[config.mk]
export PLATFORM = asap7
export DESIGN_NAME = nand_exerciser
export DESIGN_NICKNAME = d
export VERILOG_FILES = /design/src/rtl/nand_exerciser.sv
export SDC_FILE = /design/constraint.sdc
export NUM_CORES = 1
export LEC_CHECK = 0
export ABC_AREA = 1
export ABC_CLOCK_PERIOD_IN_PS = 330
export BUFFER_PORTS_ARGS = -buffer_cell BUFx2_ASAP7_75t_R
export CAP_MARGIN = 25
export CORE_ASPECT_RATIO = 1.2
export CORE_MARGIN = 1
export CORE_UTILIZATION = 56
export CORNER = TC
export CTS_BUF_LIST = BUFx8_ASAP7_75t_R
export CTS_CLUSTER_DIAMETER = 20
export DETAILED_ROUTE_END_ITERATION = 16
export PLACE_DENSITY = 0.78
export REMOVE_ABC_BUFFERS = 1
export SYNTH_ARGS = -nofsm -noshare
export SYNTH_HDL_FRONTEND = slang
export SYNTH_SLANG_ARGS = --single-unit
[constraint.sdc]
# times in ps, capacitances in fF
create_clock -name clk -period 330 [get_ports clk]
set_input_delay 66 -clock clk [delete_from_list [all_inputs] [get_ports clk]]
set_output_delay 66 -clock clk [all_outputs]
set_load 5 [all_outputs]
[src/rtl/nand_exerciser.sv]
// nand_exerciser: drives the four NAND2 truth-table vectors into the cell under test,
// samples its synchronised output after a settle window and tallies mismatches.
module nand_exerciser #(
    parameter int SETTLE_CYCLES = 2,
    parameter int COUNT_W       = 8
) (
    input  logic               clk,
    input  logic               rst_n,
    input  logic               ena,
    input  logic               start,
    input  logic               loop,
    input  logic               y_in,
    output logic               a_out,
    output logic               b_out,
    output logic               busy,
    output logic               done,
    output logic               pass,
    output logic               fail_seen,
    output logic [1:0]         fail_vec,
    output logic [COUNT_W-1:0] err_count,
    output logic [COUNT_W-1:0] run_count
);
    typedef enum logic [2:0] {IDLE, DRIVE, SETTLE, CHECK, DONE} state_t;

    localparam logic [7:0] SETTLE_LD = 8'(SETTLE_CYCLES);

    state_t     state;
    logic [1:0] v;
    logic [7:0] cnt;
    logic       sync1;
    logic       y_sync;
    logic       mismatch;

    assign mismatch = y_sync != ~(v[1] & v[0]);

    always_ff @(posedge clk) begin
        if (!rst_n) begin
            state     <= IDLE;
            v         <= '0;
            cnt       <= '0;
            sync1     <= 1'b0;
            y_sync    <= 1'b0;
            a_out     <= 1'b0;
            b_out     <= 1'b0;
            busy      <= 1'b0;
            done      <= 1'b0;
            pass      <= 1'b0;
            fail_seen <= 1'b0;
            fail_vec  <= '0;
            err_count <= '0;
            run_count <= '0;
        end else begin
            sync1  <= y_in;
            y_sync <= sync1;
            done   <= 1'b0;
            if (!ena) begin
                state <= IDLE;
                a_out <= 1'b0;
                b_out <= 1'b0;
                busy  <= 1'b0;
            end else begin
                case (state)
                    IDLE: begin
                        a_out <= 1'b0;
                        b_out <= 1'b0;
                        if (start) begin
                            err_count <= '0;
                            run_count <= '0;
                            fail_seen <= 1'b0;
                            fail_vec  <= '0;
                            pass      <= 1'b0;
                            v         <= '0;
                            busy      <= 1'b1;
                            state     <= DRIVE;
                        end
                    end
                    DRIVE: begin
                        {a_out, b_out} <= v;
                        cnt            <= SETTLE_LD;
                        state          <= SETTLE;
                    end
                    // counts SETTLE_LD..0: settle time plus one cycle of synchroniser latency
                    SETTLE: begin
                        if (cnt == 8'd0) state <= CHECK;
                        else cnt <= cnt - 8'd1;
                    end
                    CHECK: begin
                        if (mismatch) begin
                            if (err_count != '1) err_count <= err_count + 1'b1;
                            if (!fail_seen) begin
                                fail_seen <= 1'b1;
                                fail_vec  <= v;
                            end
                        end
                        if (v == 2'd3) state <= DONE;
                        else begin
                            v     <= v + 2'd1;
                            state <= DRIVE;
                        end
                    end
                    DONE: begin
                        done <= 1'b1;
                        if (run_count != '1) run_count <= run_count + 1'b1;
                        pass <= err_count == '0;
                        v    <= '0;
                        if (loop) state <= DRIVE;
                        else begin
                            busy  <= 1'b0;
                            state <= IDLE;
                        end
                    end
                    default: state <= IDLE;
                endcase
            end
        end
    end
endmodule

==> impl_metrics.sql <==
INSERT INTO impl_metrics (metric_group, metric, value, unit) VALUES
('hold_path', 'min_to', 'sync1$_SDFF_PN0_', ''),
('placement', 'dp_hpwl', '486.5', 'um'),
('sta', 'worst-slew-pin-transition', '96.98', 'ps'),
('final_layout', 'final_net_count', '361', ''),
('floorplanning', 'die_height', '10.99', 'um'),
('floorplanning', 'initial_utilization', '0.5854', ''),
('worst_setup_path', 'ff2ff_path_depth', '7', ''),
('detailed_routing', 'routed_wl_per_cell', '1.464', 'um'),
('global_routing', 'pin_count_of_the_biggest_net_entering_global_routing', '13', ''),
('placement', 'gp_congestion', '0.5301', ''),
('worst_setup_path', 'crit_path_cell_trace', 'NAND3x2 > OAI21x1 > NOR2x2 > OAI21x1 > BUFx3 > NAND2x1 > AOI21x1', ''),
('clocking', 'numCtsBuffers', '5', ''),
('logic_synthesis', 'yosysSeqAreaShare', '0.3017', ''),
('detailed_routing', 'drc', '0', ''),
('hold_path', 'worst_hold_path_type', 'in -> reg', ''),
('sta', 'timing.final.crit_period', '293.2', 'ps'),
('hold_path', 'hold_path.startpoint', 'y_in', ''),
('clocking', 'clock_pin_transition_on_the_worst_setup_and_hold_timing_paths', '16', 'ps'),
('global_routing', 'number_of_global_route_vias_before_repair', '2456', ''),
('global_routing', 'grt.overflow.total', '0', ''),
('worst_setup_path', 'endpoint_kind', 'register', ''),
('power_and_ir_drop', 'worst_ir_drop_vdd', '2507', 'uV'),
('final_layout', 'final_common_cell', 'INVx1_ASAP7_75t_R', ''),
('final_layout', 'final_cell_area', '42.75', 'um2'),
('power_and_ir_drop', 'power_frac_comb', '0.139', ''),
('clocking', 'htreeDepth', '2', ''),
('worst_setup_path', 'worstPathArrival', '336', 'ps'),
('floorplanning', 'core', '64.39', 'um2'),
('detailed_routing', 'drt-initial-drc-count', '28', ''),
('worst_setup_path', 'timing.critical_path.max_delay_family', 'flip-flops', ''),
('sta', 'fin_worst_skew', '2.719', 'ps'),
('sta', 'post-route-worst-setup-slack', '36.76', 'ps'),
('clocking', 'post-cts-setup-buffers', '0', ''),
('clocking', 'cts_max_path_buffers', '2', ''),
('worst_setup_path', 'crit_path_start_kind', 'register', ''),
('clocking', 'cts.sinks', '39', ''),
('floorplanning', 'number_of_top_level_design_ports', '30', ''),
('floorplanning', 'die_w', '9.489', 'um'),
('power_and_ir_drop', 'power_density', '7092', 'mW/mm2'),
('final_layout', 'post_route_cells_drive_above_1_share', '0.2837', ''),
('floorplanning', 'floorplan.die_area', '104.3', 'um2'),
('detailed_routing', 'vias_per_cell', '6.086', ''),
('sta', 'timing.final.max_slew_violations', '0', ''),
('power_and_ir_drop', 'clkPwrFrac', '0.379', ''),
('placement', 'postPlaceCellArea', '41.57', 'um2'),
('worst_setup_path', 'critical_path_buffer_and_inverter_count', '1', ''),
('worst_setup_path', 'worstPathRequired', '373', 'ps'),
('global_routing', 'grtUsageTotal', '0.07692', ''),
('status', 'status', 'completed', ''),
('placement', 'buffer_ports.inserted', '29', ''),
('worst_setup_path', 'timing.setup.critical_path_class', 'reg -> reg', ''),
('sta', 'grt_setup_unrepaired', 'no', ''),
('sta', 'report.final.hold_viol_count', '0', ''),
('floorplanning', 'fp-row-count', '32', ''),
('worst_setup_path', 'reg2reg_from', 'state[2]$_SDFFE_PN0P_', ''),
('sta', 'finalSetupTns', '0', 'ps'),
('power_and_ir_drop', 'power_frac_seq', '0.482', ''),
('detailed_routing', 'drt_wl_total', '615', 'um'),
('sta', 'timing.final.crit_share', '0.8886', ''),
('final_layout', 'syn_to_final_growth', '13.42', '%'),
('final_layout', 'layout.filler_cells', '375', ''),
('detailed_routing', 'drtPass1Iterations', '2', ''),
('worst_setup_path', 'critical_path.reg2reg.endpoint', 'run_count[0]$_SDFFE_PN0P_', ''),
('power_and_ir_drop', 'leakage', '38.28', 'nW'),
('logic_synthesis', 'ys_seq_elements', '39', ''),
('clocking', 'clockRootBuffer', 'BUFx8_ASAP7_75t_R', ''),
('worst_setup_path', 'cpMaxStageDelayCell', 'DFFHQNx1_ASAP7_75t_R', ''),
('power_and_ir_drop', 'cellInternalPower', '220.5', 'uW'),
('run', 'max_cap_viol_count', '0', ''),
('sta', 'max_freq', '3410', 'MHz'),
('power_and_ir_drop', 'switching_share', '0.2725', '');
==> cell type report <==
cell class	instances	area [um2]	share of cell area
clock buffers	6	1.050	0.02456
clock inverters	2	0.1312	0.003070
inverters	53	2.464	0.05764
multi-input cells	221	23.23	0.5433
flip-flops and latches	39	11.37	0.2660
well taps	64	1.866	0.04366
repair buffers	35	2.639	0.06173
==> worst max path at each step <==
stage                          startpoint                         to  cells after the start
global route        state[2]$_SDFFE_PN0P_  run_count[3]$_SDFFE_PN0P_                      7
global placement    state[2]$_SDFFE_PN0P_  run_count[0]$_SDFFE_PN0P_                      7
floorplan           state[2]$_SDFFE_PN0P_  run_count[0]$_SDFFE_PN0P_                      7
CTS                 state[2]$_SDFFE_PN0P_  run_count[0]$_SDFFE_PN0P_                      7
detailed placement  state[2]$_SDFFE_PN0P_  run_count[0]$_SDFFE_PN0P_                      7
finish              state[2]$_SDFFE_PN0P_  run_count[0]$_SDFFE_PN0P_                      7
==> metal layers <==
| layer | vias to the layer above | wire [um] | GRT usage |
|---|---|---|---|
| M7 | - | 0 | 0 |
| M6 | 0 | 0 | 0 |
| M5 | 0 | 19 | 0.02638 |
| M4 | 23 | 38 | 0.02307 |
| M3 | 85 | 314 | 0.1625 |
| M2 | 1371 | 242 | 0.1607 |
| M1 | 1077 | - | - |
==> worst reg2reg max path, stage delays in order, from the launching register on <==
cell	delay (ps)
DFFHQNx1_ASAP7_75t_R	88
NAND3x2_ASAP7_75t_R	45
OAI21x1_ASAP7_75t_R	32
NOR2x2_ASAP7_75t_R	25
OAI21x1_ASAP7_75t_R	36
BUFx3_ASAP7_75t_R	36
NAND2x1_ASAP7_75t_R	15
AOI21x1_ASAP7_75t_R	12
==> power by group through the flow <==
| stage | Sequential, mW | Clock (mW) | Combinational [mW] |
|---|---|---|---|
| global route | 0.146 | 0.121 | 0.0440 |
| global placement | 0.151 | 0 | 0.0420 |
| floorplan | 0.151 | 0 | 0.0339 |
| detailed placement | 0.151 | 0 | 0.0424 |
| CTS | 0.146 | 0.116 | 0.0424 |
| finish | 0.146 | 0.115 | 0.0421 |
==> per-stage QoR <==
stage	hold WS, ps	std cells	power (mW)
floorplan	48.86	313	0.1847
global placement	49.16	412	0.1931
detailed placement	49.25	412	0.1934
CTS	35.29	420	0.3045
global route	34.47	420	0.3110
finish	35.90	420	0.3032
==> Yosys cell counts (all sizes together) <==
master / n / area [um2]
DFFHQN: 39 / 11.37
AND2: 16 / 1.400
AND4: 3 / 0.3062
OR4: 1 / 0.1021
INV: 53 / 2.464
AOI21: 31 / 3.616
OR2: 1 / 0.08748
NAND2: 50 / 4.607
AND3: 8 / 0.6998
OA21: 18 / 1.837
NOR2: 46 / 4.491
XOR2: 3 / 0.4811
NAND3: 9 / 1.575
NOR3: 1 / 0.2916
OA211: 1 / 0.1166
OAI21: 25 / 2.916
AO21: 5 / 0.4374
OR3: 3 / 0.2624
BUF: 5 / 0.6269
==> registers in the layout, summed over array words and instances (netlist names) <==
| register | count |
|---|---|
| sync1 | 1 |
| fail_seen | 1 |
| v | 2 |
| done | 1 |
| err_count | 8 |
| fail_vec | 2 |
| busy | 1 |
| a_out | 1 |
| pass | 1 |
| run_count | 8 |
| state | 3 |
| cnt | 8 |
| b_out | 1 |
| y_sync | 1 |
==> logic make-up (layout without fill, tap and decap cells) <==
| kind of cell | count (synthesis) | count (layout) | synth area share |
|---|---|---|---|
| compound gates | 80 | 80 | 0.2368 |
| xor+xnor | 3 | 3 | 0.01277 |
| flops | 39 | 39 | 0.3017 |
| buf+inv | 58 | 96 | 0.08201 |
| simple gates | 138 | 138 | 0.3667 |
Note: power is estimated with default switching activity, not from simulation.
